[src/rtl/wb_port_arbiter.sv]
// Regfile write-port arbiter: in-order writeback (A) vs queued mul/div results (B).
// A wins unless B has starved; younger A writes squash queued B writes to the same rd.
package combined_wire;

  typedef logic [63:0] word_t;

  typedef struct packed {
    logic [4:0] reg_dest_addr;
    logic       reg_write_enable;
    word_t      data;
  } reg_writer;

endpackage

module wb_port_arbiter
  import combined_wire::*;
#(
  parameter int FIFO_DEPTH   = 2,
  parameter int STARVE_LIMIT = 4
) (
  input  logic        clk,
  input  logic        reset,
  input  logic [69:0] a_wr,
  output logic        stall_a,
  input  logic        b_valid,
  output logic        b_ready,
  input  logic [69:0] b_wr,
  input  logic [4:0]  q_addr0,
  input  logic [4:0]  q_addr1,
  output logic        q_busy0,
  output logic        q_busy1,
  output logic [69:0] rf_wr
);

  localparam int AW = $clog2(FIFO_DEPTH);
  localparam int CW = $clog2(STARVE_LIMIT + 1);

  reg_writer a_in;
  reg_writer b_in;
  reg_writer rf_q;

  logic [4:0] f_rd   [FIFO_DEPTH];
  word_t      f_data [FIFO_DEPTH];
  logic [FIFO_DEPTH-1:0] f_vld;

  logic [AW-1:0] rd_ptr;
  logic [AW-1:0] wr_ptr;
  logic [AW:0]   count;
  logic [CW-1:0] starve;

  logic empty;
  logic full;
  logic any_v;
  logic head_v;
  logic starved;
  logic a_real;
  logic a_gnt;
  logic b_gnt;
  logic push;
  logic pop;

  assign a_in  = a_wr;
  assign b_in  = b_wr;
  assign rf_wr = rf_q;

  assign empty   = (count == '0);
  assign full    = (count == (AW+1)'(FIFO_DEPTH));
  assign any_v   = |f_vld;
  assign head_v  = f_vld[rd_ptr];
  assign starved = (starve == CW'(STARVE_LIMIT));
  assign a_real  = a_in.reg_write_enable &&
                   (a_in.reg_dest_addr != 5'd0);

  assign b_ready = !full;
  assign push    = b_valid && !full &&
                   b_in.reg_write_enable &&
                   (b_in.reg_dest_addr != 5'd0);

  // Grant decision: forced B slot when starved, else A, else B head.
  always_comb begin
    a_gnt   = 1'b0;
    b_gnt   = 1'b0;
    stall_a = any_v && starved;
    unique case (1'b1)
      stall_a:           b_gnt = head_v;
      a_real && !stall_a: a_gnt = 1'b1;
      default:           b_gnt = head_v;
    endcase
  end

  // Head leaves when written or when it was squashed.
  assign pop = !empty && (b_gnt || !head_v);

  // Busy lookup over live entries; x0 is never busy.
  always_comb begin
    q_busy0 = 1'b0;
    q_busy1 = 1'b0;
    for (int i = 0; i < FIFO_DEPTH; i++) begin
      if (f_vld[i] && f_rd[i] == q_addr0) q_busy0 = 1'b1;
      if (f_vld[i] && f_rd[i] == q_addr1) q_busy1 = 1'b1;
    end
    if (q_addr0 == 5'd0) q_busy0 = 1'b0;
    if (q_addr1 == 5'd0) q_busy1 = 1'b0;
  end

  // B queue: squash on A grant, then pop, then push the younger entry.
  always_ff @(posedge clk or negedge reset) begin
    if (!reset) begin
      f_vld  <= '0;
      rd_ptr <= '0;
      wr_ptr <= '0;
      count  <= '0;
      for (int i = 0; i < FIFO_DEPTH; i++) begin
        f_rd[i]   <= '0;
        f_data[i] <= '0;
      end
    end else begin
      for (int i = 0; i < FIFO_DEPTH; i++) begin
        if (a_gnt && f_rd[i] == a_in.reg_dest_addr)
          f_vld[i] <= 1'b0;
      end
      if (pop) begin
        f_vld[rd_ptr] <= 1'b0;
        rd_ptr        <= rd_ptr + 1'b1;
      end
      if (push) begin
        f_rd[wr_ptr]   <= b_in.reg_dest_addr;
        f_data[wr_ptr] <= b_in.data;
        f_vld[wr_ptr]  <= 1'b1;
        wr_ptr         <= wr_ptr + 1'b1;
      end
      count <= count + (AW+1)'(push) - (AW+1)'(pop);
    end
  end

  // Starvation counter: A wins while B waits; cleared on B grant or no live entry.
  always_ff @(posedge clk or negedge reset) begin
    if (!reset) begin
      starve <= '0;
    end else if (b_gnt || !any_v) begin
      starve <= '0;
    end else if (a_gnt && !starved) begin
      starve <= starve + 1'b1;
    end
  end

  // Registered regfile write.
  always_ff @(posedge clk or negedge reset) begin
    if (!reset) begin
      rf_q <= '0;
    end else if (a_gnt) begin
      rf_q <= a_in;
    end else if (b_gnt) begin
      rf_q <= '{f_rd[rd_ptr], 1'b1, f_data[rd_ptr]};
    end else begin
      rf_q <= '0;
    end
  end

endmodule

[config.mk]
export PLATFORM = ihp-sg13g2
export DESIGN_NAME = wb_port_arbiter
export DESIGN_NICKNAME = d
export VERILOG_FILES = /design/src/rtl/wb_port_arbiter.sv
export SDC_FILE = /design/constraint.sdc
export NUM_CORES = 1
export LEC_CHECK = 0
export BUFFER_PORTS_ARGS = -buffer_cell sg13g2_buf_2
export CAP_MARGIN = 15
export CORE_ASPECT_RATIO = 2
export CORE_MARGIN = 20
export CORE_UTILIZATION = 59
export DETAILED_ROUTE_END_ITERATION = 12
export PLACE_DENSITY = 0.87
export SYNTH_ARGS = -nofsm -noshare
export SYNTH_HDL_FRONTEND = slang
export SYNTH_SLANG_ARGS = --single-unit
[constraint.sdc]
create_clock -name clk -period 2.08 [get_ports clk]
set_input_delay 0.208 -clock clk [delete_from_list [all_inputs] [get_ports clk]]
set_output_delay 0.208 -clock clk [all_outputs]
set_load 0.1 [all_outputs]
==> impl_metrics.py, run 1 <==
metrics = {
    "status": {
        "outcome": "finished, final reports clean",
    },
    "global_route": {
        "antenna_found_initial": 0,
        "grt_max_degree": 9,
        "grt_pass1_wl_um": 55090,
        "grt_pass1_vias": 7232,
        "grtUsageTotal_pct": 10.16,
        "grt_overflow": 0,
    },
    "route": {
        "detailroute.via_count": 7152,
        "totalWireLength_um": 36770,
        "drtIter0Drc": 436,
        "postRouteAntennaNets": 0,
        "post-route-drc-count": 0,
        "drtPass1Iterations": 4,
        "routed_via_density": 6.335,
        "wire_per_inst_um": 32.57,
    },
    "worst_setup_path": {
        "worst-r2r-setup-slack_ps": 500,
        "crit_fanout": 8,
        "critPathKind": "reg -> reg",
        "crit_required_ps": 2250,
        "arrival_ps": 1750,
        "worstRegToRegCells": 8,
        "r2r-start": "count[0]",
        "r2r_end": "f_rd[5]",
        "setup.worst_path.end_class": "register",
        "cp-start-kind": "register",
    },
    "cells_and_area": {
        "antennaDiodeCount": 0,
        "fin_area_mm2": 0.02156,
        "syn_to_final_growth_pct": 17.69,
        "fin_nets": 1282,
        "drive_gt1_share_pct": 25.07,
        "instances_no_fill": 1129,
        "fin_util_pct": 70.57,
        "nFillCells": 1301,
    },
    "power": {
        "p_leak_nw": 736.9,
        "power_density_mw_per_mm2": 790.0,
        "peakVddDrop_v": 0.01777,
        "total_power_mw": 17.03,
    },
    "sta": {
        "setup_tns_ps": 0,
        "drv_fanout": 0,
        "fmax_mhz": 634.6,
        "max_slew_margin_pct": 88.82,
        "setup_slack_ps": 504.2,
        "setup_viol": 0,
        "slew_viol_final": 0,
        "hold_slack_ps": 100.5,
        "fin_worst_skew_ps": 6.617,
        "period_needed_ps": 1576,
        "tightest_slew_ps": 280.3,
        "grt_setup_unrepaired": "false",
        "fin_crit_sh_pct": 75.76,
        "hold_violations": 0,
    },
    "clock_tree": {
        "cts_tree": "done",
        "cts.sink_count": 217,
        "numCtsBuffers": 33,
        "cts_max_path_buffers": 3,
        "cts_max_level": 2,
        "post_cts_resized": 0,
        "clk_pin_slew_worst_paths_ps": 30,
        "clk_latency_ps": 290,
        "clockRootBuffer": "buf_8",
        "postCtsSetupBuffers": 0,
        "ctsHoldBuffers": 0,
    },
    "die": {
        "dieArea_mm2": 0.04760,
        "coreArea_mm2": 0.03055,
        "num_rows": 65,
        "die_width_um": 164.6,
        "num_tap_cells": 0,
        "num_io_pins": 227,
        "dieHeight_um": 289.2,
        "initial_core_util_pct": 59.96,
    },
    "place": {
        "dpl.cell_count": 1094,
        "place.port_buffers": 226,
        "gp_congestion": 0.5463,
        "hpwl_um": 29540,
        "placed_area_mm2": 0.02012,
        "place_ws_ps": 478.3,
    },
    "yosys": {
        "synth-main-ff-cell": "dfrbpq_1",
        "synth_cell_type_count": 33,
        "yosysWarnings": 1,
        "syn_inst": 810,
        "synthTopCellsByArea": "dfrbpq_1 (58%), mux2_1 (14%), a21o_1 (4.6%)",
        "syn_area_per_cell_um2": 22.61,
        "syn-cell-area_mm2": 0.01832,
        "syn-num-nets": 963,
        "synth.cells.most_frequent": "dfrbpq_1 (217), mux2_1 (138), a21oi_1 (74)",
        "seq_area_frac_synth_pct": 58.04,
        "synth_most_common_cell": "dfrbpq_1",
        "yosys.area.top_type_share_pct": 58.04,
        "synth_area_leader_cell": "dfrbpq_1",
        "ys_seq_elements": 217,
    },
    "worst_hold_path": {
        "hold_start": "a_wr[63]",
        "holdCritPathClass": "in -> reg",
        "worstHoldEndpoint": "rf_wr[63]",
        "hold_depth": 2,
    },
    "job": {
        "cap_violations": 0,
    },
}
==> worst max path at each step <==
stage / startpoint / end / slack (ps)
floorplan: f_vld[0] / rf_wr[0] / 540
global placement: b_wr[68] / f_data[31] / 540
detailed placement: a_wr[67] / rf_wr[18] / 480
CTS: count[0] / f_data[98] / 500
global route: count[0] / f_data[98] / 390
finish: count[0] / f_rd[5] / 500
==> cell usage in the layout, fill, tap and decap left out <==
cell type and instances:
xor2_1 24, nand3_1 15, dfrbpq_1 217, or3_1 1, nor4_2 1, buf_8 7
buf_2 235, inv_4 1, and2_1 1, nand2b_1 4, mux2_1 138, nor2b_1 73
nor2_1 5, o21ai_1 10, xnor2_1 8, nand2_1 10, nand4_1 1, nand2_2 2
buf_4 2, nor4_1 8, buf_1 115, a21o_1 66, nor3_1 66, nor3_2 2
a21oi_2 1, nor2b_2 1, inv_1 6, nor2_2 1, a22oi_1 2, nand2b_2 1
buf_16 29, nand3b_1 2, a21oi_1 74
==> power breakdown <==
group | internal, mW | switching [mW] | total [mW]
clock | 2.19 | 1.14 | 3.33
combinational | 1.97 | 2.95 | 4.92
sequential | 8.08 | 0.705 | 8.78
total | 12.2 | 4.79 | 17.0
==> registers in the layout, indices dropped and copies added, names as in the netlist <==
| signal | flops |
|---|---|
| f_data | 128 |
| rf_wr | 70 |
| f_rd | 10 |
| starve | 3 |
| count | 2 |
| f_vld | 2 |
| rd_ptr | 1 |
| wr_ptr | 1 |
==> kinds of logic after synthesis <==
logic type | Yosys count | share of synthesized area, %
multiplexers | 138 | 13.67
XOR/XNOR | 32 | 2.536
flip-flops | 217 | 58.04
AND/OR/NAND/NOR | 194 | 9.837
buffers and inverters | 76 | 6.984
AO/OA/AOI/OAI | 153 | 8.935
==> final cells by class <==
type | count | area [um2] | area share [%]
sequential | 217 | 10630 | 49.31
inverter | 6 | 38.10 | 0.1768
multi-input combinational | 517 | 6407 | 29.72
clock buffer | 34 | 1433 | 6.649
clock inverter | 1 | 5.443 | 0.02525
timing repair buffer | 354 | 3043 | 14.11
==> critical path, stage by stage, from the launching register on <==
cell	delay, ps
dfrbpq_1	260
nor2b_2	90
inv_4	40
nand3_1	110
a21oi_2	200
nand2b_2	280
buf_8	160
buf_2	140
mux2_1	170
==> per-layer routing <==
metal,global-route usage [%],wire length (um)
Metal5,0,12
Metal4,0.1848,1535
Metal3,13.90,14690
Metal2,27.91,20540
Note: power is estimated with default switching activity, not from simulation.
==> run 2, diff against run 1 <==
- CORE_UTILIZATION: 59 -> 55
- PLACE_DENSITY: 0.87 -> 0.82
- clock period: 2.08 -> 1.55 ns (I/O delays scaled with it)
==> impl_metrics.py, run 2 (synthesis gave the netlist of run 1 again) <==
metrics = {
    "clock_tree": {
        "numCtsBuffers": 33,
        "clk_latency_ps": 300,
        "clk_pin_slew_worst_paths_ps": 30,
        "clockRootBuffer": "buf_8",
        "cts_max_level": 2,
        "cts_max_path_buffers": 3,
        "cts.sink_count": 217,
        "cts_tree": "done",
        "ctsHoldBuffers": 0,
    },
    "cells_and_area": {
        "final_common_cell": "buf_2",
        "syn_to_final_growth_pct": 19.35,
        "fin_nets": 1305,
        "largest_register_ffs": 128,
        "antennaDiodeCount": 0,
        "drive_gt1_share_pct": 25.69,
        "nFillCells": 1448,
        "largest_register": "f_data",
        "final_cell_mix": "buf_2 (239), dfrbpq_1 (217), mux2_1 (138)",
    },
    "sta": {
        "fin_worst_skew_ps": 15.26,
        "drv_fanout": 0,
        "setup_viol": 0,
        "setup_tns_ps": 0,
        "period_needed_ps": 1470,
        "fmax_mhz": 680.2,
        "max_slew_margin_pct": 89.77,
        "fin_crit_sh_pct": 94.84,
        "grt_setup_unrepaired": "false",
        "hold_slack_ps": 38.94,
        "hold_violations": 0,
        "slew_viol_final": 0,
        "tightest_slew_ps": 256.4,
    },
    "global_route": {
        "grt_overflow": 0,
        "grt_pass1_vias": 7225,
        "grt_max_degree": 9,
        "grt_pass1_wl_um": 52960,
        "grtUsageTotal_pct": 9.276,
        "antenna_found_initial": 0,
    },
    "die": {
        "coreArea_mm2": 0.03258,
        "dieArea_mm2": 0.05039,
        "initial_core_util_pct": 56.22,
        "num_tap_cells": 0,
        "dieHeight_um": 298.1,
        "num_io_pins": 227,
        "die_width_um": 169.0,
        "num_rows": 67,
    },
    "worst_setup_path": {
        "startpoint": "f_rd[4]",
        "worst_path_max_delay_cell": "dfrbpq_1",
        "r2r-start": "f_vld[0]",
        "crit_fanout": 5,
        "critPathKind": "reg -> out",
        "arrival_ps": 1320,
        "path_cells": "xor2_1 -> nor4_1 -> nand3_1 -> a22oi_1 -> buf_4",
        "max_stage_delay_ps": 280,
        "setup.worst_path.end_class": "output port",
        "cp-start-kind": "register",
        "crit_required_ps": 1390,
    },
    "place": {
        "gp_congestion": 0.5517,
        "hpwl_um": 28720,
        "place.port_buffers": 226,
    },
    "worst_hold_path": {
        "holdCritPathClass": "in -> reg",
        "hold_start": "a_wr[40]",
    },
    "power": {
        "power_density_mw_per_mm2": 1044,
        "p_leak_nw": 852.7,
        "peakVddDrop_v": 0.008651,
    },
    "route": {
        "postRouteAntennaNets": 0,
        "totalWireLength_um": 35540,
        "drtIter0Drc": 402,
        "wire_per_inst_um": 30.85,
        "routed_via_density": 6.026,
        "post-route-drc-count": 0,
        "detailroute.via_count": 6942,
        "drtPass1Iterations": 4,
    },
    "status": {
        "outcome": "finished, final reports clean",
    },
    "job": {
        "cap_violations": 0,
    },
}
==> run 2: metrics by stage <==
stage,power [mW],cell area [um2],setup WS [ps],std cells,utilization [%]
2_1_floorplan,16.90,18320,12.27,810,-
3_3_place_gp,18.18,20330,134.1,1107,62.40
3_5_place_dp,18.37,20340,53.16,1108,62.42
4_1_cts,22.89,21780,44.94,1143,66.84
5_1_grt,23.71,21860,2.121,1152,67.10
6_report,22.82,21860,79.92,1152,67.10
==> run 2: report_power, final <==
group	total (mW)	internal, mW	switching (mW)
Combinational	6.61	2.71	3.91
Clock	4.49	2.94	1.55
Sequential	11.7	10.8	0.879
Total	22.8	16.5	6.33
==> run 2: path summary, 6_finish.rpt <==
| path | endpoint | slack [ps] | depth (start not counted) |
|---|---|---|---|
| max in group asynchronous | f_data[4] | 880 | 3 |
| setup / recovery | q_busy1 | 80 | 5 |
| setup reg to reg | rf_wr[53] | 90 | 9 |
| min in group asynchronous | f_data[57] | 250 | 2 |
| hold reg to reg | wr_ptr | 300 | 1 |
| hold / removal | rf_wr[40] | 40 | 2 |
==> run 2: cell type report <==
class | count | area, um2 | area share [%]
Clock buffer | 34 | 1433 | 6.557
Clock inverter | 1 | 5.443 | 0.02490
Inverter | 6 | 38.10 | 0.1743
Multi-Input combinational cell | 517 | 6407 | 29.31
Sequential cell | 217 | 10630 | 48.63
Timing Repair Buffer | 377 | 3346 | 15.31
==> run 2: worst max-delay path, delay by kind of cell, from the launching register on <==
family / cells / cell delay [ps]
XOR/XNOR: 1 / 110
AND/OR/NAND/NOR: 2 / 340
flip-flops: 1 / 280
AO/OA/AOI/OAI: 1 / 100
buffers and inverters: 1 / 190
==> run 2: layer usage <==
metal   GRT usage, %  routed length [um]  up-vias
Metal1             -                   -     3699
Metal2         24.55               19780     3112
Metal3         13.77               15050      131
Metal4             0                 716        0
Metal5             0                   0        -
==> run 2: repair_timing <==
| action | 4_1_cts | 5_1_grt |
|---|---|---|
| resized for setup | 0 | 2 |
| endpoints found under the setup margin | 0 | 22 |
| setup buffers | 0 | 9 |
==> run 3, diff against run 2 <==
==> constraint.sdc (replaced) <==
create_clock -name clk -period 1.6 [get_ports clk]
set_input_delay 0.32 -clock clk [delete_from_list [all_inputs] [get_ports clk]]
set_output_delay 0.32 -clock clk [all_outputs]
set_load 0.1 [all_outputs]
==> impl_metrics.py, run 3 (synthesis gave the netlist of run 1 again) <==
metrics = {
    "status": {
        "outcome": "finished, final reports clean",
    },
    "power": {
        "total_power_mw": 22.29,
        "combPwrFrac_pct": 29.7,
        "sw_frac_of_total_pct": 27.82,
        "power_density_mw_per_mm2": 1011,
        "internal_power_mw": 16.09,
        "clkPwrFrac_pct": 19.4,
        "pwr-share-seq_pct": 50.8,
        "peakVddDrop_v": 0.01174,
        "p_leak_nw": 839.4,
        "switching_power_mw": 6.199,
    },
    "die": {
        "die_width_um": 169.0,
        "num_rows": 67,
        "coreArea_mm2": 0.03258,
        "dieArea_mm2": 0.05039,
        "dieHeight_um": 298.1,
        "num_tap_cells": 0,
        "initial_core_util_pct": 56.22,
        "num_io_pins": 227,
    },
    "worst_setup_path": {
        "crit_fanout": 4,
        "startpoint": "f_rd[0]",
        "worst_path_max_delay_cell": "dfrbpq_2",
        "setup.worst_path.end_class": "output port",
        "endpoint": "q_busy1",
        "cp-start-kind": "register",
        "arrival_ps": 1200,
        "max_stage_delay_ps": 210,
        "worst-r2r-setup-slack_ps": 180,
        "path_cells": "xor2_1 -> nor4_2 -> nand3_1 -> a22oi_1 -> buf_8",
        "r2r_end": "rf_wr[9]",
        "crit_required_ps": 1280,
        "worstRegToRegCells": 6,
        "critPathKind": "reg -> out",
        "r2r-start": "rd_ptr",
    },
    "clock_tree": {
        "numCtsBuffers": 33,
        "cts_max_path_buffers": 3,
        "cts_max_level": 2,
        "cts.sink_count": 217,
        "clk_latency_ps": 300,
        "cts_tree": "done",
        "clk_pin_slew_worst_paths_ps": 30,
        "clockRootBuffer": "buf_8",
    },
    "sta": {
        "fin_crit_sh_pct": 94.91,
        "slew_viol_final": 0,
        "tightest_slew_ps": 272.8,
        "grt_setup_unrepaired": "true",
        "max_slew_margin_pct": 89.12,
        "setup_slack_ps": 81.36,
        "period_needed_ps": 1519,
        "fmax_mhz": 658.5,
        "setup_viol": 0,
        "drv_fanout": 0,
        "hold_violations": 0,
        "fin_worst_skew_ps": 8.422,
        "hold_slack_ps": 210.1,
    },
    "route": {
        "wl_metal3_um": 15040,
        "postRouteAntennaNets": 0,
        "drtPass1Iterations": 5,
        "wire_per_inst_um": 31.08,
        "dr_wl_metal4_um": 859,
        "wl_metal2_um": 19960,
        "post-route-drc-count": 0,
        "drtIter0Drc": 277,
        "routed_via_density": 6.044,
        "detailroute.via_count": 6975,
        "totalWireLength_um": 35870,
    },
    "global_route": {
        "grt_pass1_wl_um": 53240,
        "grtUsageTotal_pct": 9.350,
        "antenna_found_initial": 0,
        "grt_overflow": 0,
        "grt_max_degree": 9,
        "grt_pass1_vias": 7260,
    },
    "worst_hold_path": {
        "hold_depth": 2,
        "holdCritPathClass": "in -> reg",
    },
    "place": {
        "hpwl_um": 28740,
        "placed_area_mm2": 0.02046,
        "gp_congestion": 0.5624,
        "dpl.cell_count": 1110,
        "place_ws_ps": 79.02,
        "place.port_buffers": 226,
    },
    "cells_and_area": {
        "final_common_cell": "buf_2",
        "instances_no_fill": 1154,
        "fin_nets": 1307,
        "largest_register": "f_data",
        "drive_gt1_share_pct": 27.56,
        "final_cell_mix": "buf_2 (243), dfrbpq_1 (209), mux2_1 (138)",
        "largest_register_ffs": 128,
        "fin_area_mm2": 0.02205,
        "nFillCells": 1448,
        "syn_to_final_growth_pct": 20.40,
        "antennaDiodeCount": 0,
    },
    "job": {
        "cap_violations": 0,
    },
}
run 3: metal layers:
layer | vias up | global-route usage, % | part of all wire [%]
Metal1 | 3696 | - | -
Metal2 | 3151 | 25.11 | 56
Metal3 | 128 | 13.59 | 42
Metal4 | 0 | 0 | 2.4
Metal5 | - | 0 | 0
run 3: timing repair:
item                                    4_1_cts  5_1_grt
endpoints found under the setup margin        2        2
hold buffers                                  0        0
resized for setup                             3       12
pin swaps                                     0        7
setup buffers                                 0        9
run 3: power by group through the flow:
stage	clock, mW	combinational [mW]	sequential (mW)
2_1_floorplan	0	3.65	12.7
3_3_place_gp	0	6.35	11.3
3_5_place_dp	0	6.46	11.4
4_1_cts	4.36	6.50	11.4
5_1_grt	4.56	7.08	11.5
6_report	4.33	6.62	11.3
run 3: worst min path at each step:
stage | startpoint | end | slack (ps)
4_1_cts | a_wr[25] | rf_wr[25] | 180
5_1_grt | a_wr[11] | rf_wr[11] | 180
6_report | a_wr[35] | rf_wr[35] | 210
3_5_place_dp | f_data[101] | f_data[101] | 310
2_1_floorplan | wr_ptr | wr_ptr | 270
3_3_place_gp | wr_ptr | wr_ptr | 290
run 3: cell type report:
cell class / instances / area, um2 / share of cell area [%]
Clock buffer: 34 / 1433 / 6.500
Clock inverter: 1 / 5.443 / 0.02468
Inverter: 6 / 38.10 / 0.1728
Multi-Input combinational cell: 517 / 6439 / 29.20
Sequential cell: 217 / 10650 / 48.27
Timing Repair Buffer: 379 / 3491 / 15.83
run 3: worst max-delay path: cells and delay by family (launching register included):
kind	cells	cell delay [ps]
flops	1	210
compound gates	1	140
simple gates	2	280
xor+xnor	1	120
buf+inv	1	150
run 3: through the flow:
stage	TNS [ps]	utilization, %
detailed placement	0	62.79
CTS	0	67.26
global route	-34.67	67.69
floorplan	-15.78	-
finish	0	67.69
global placement	0	62.76
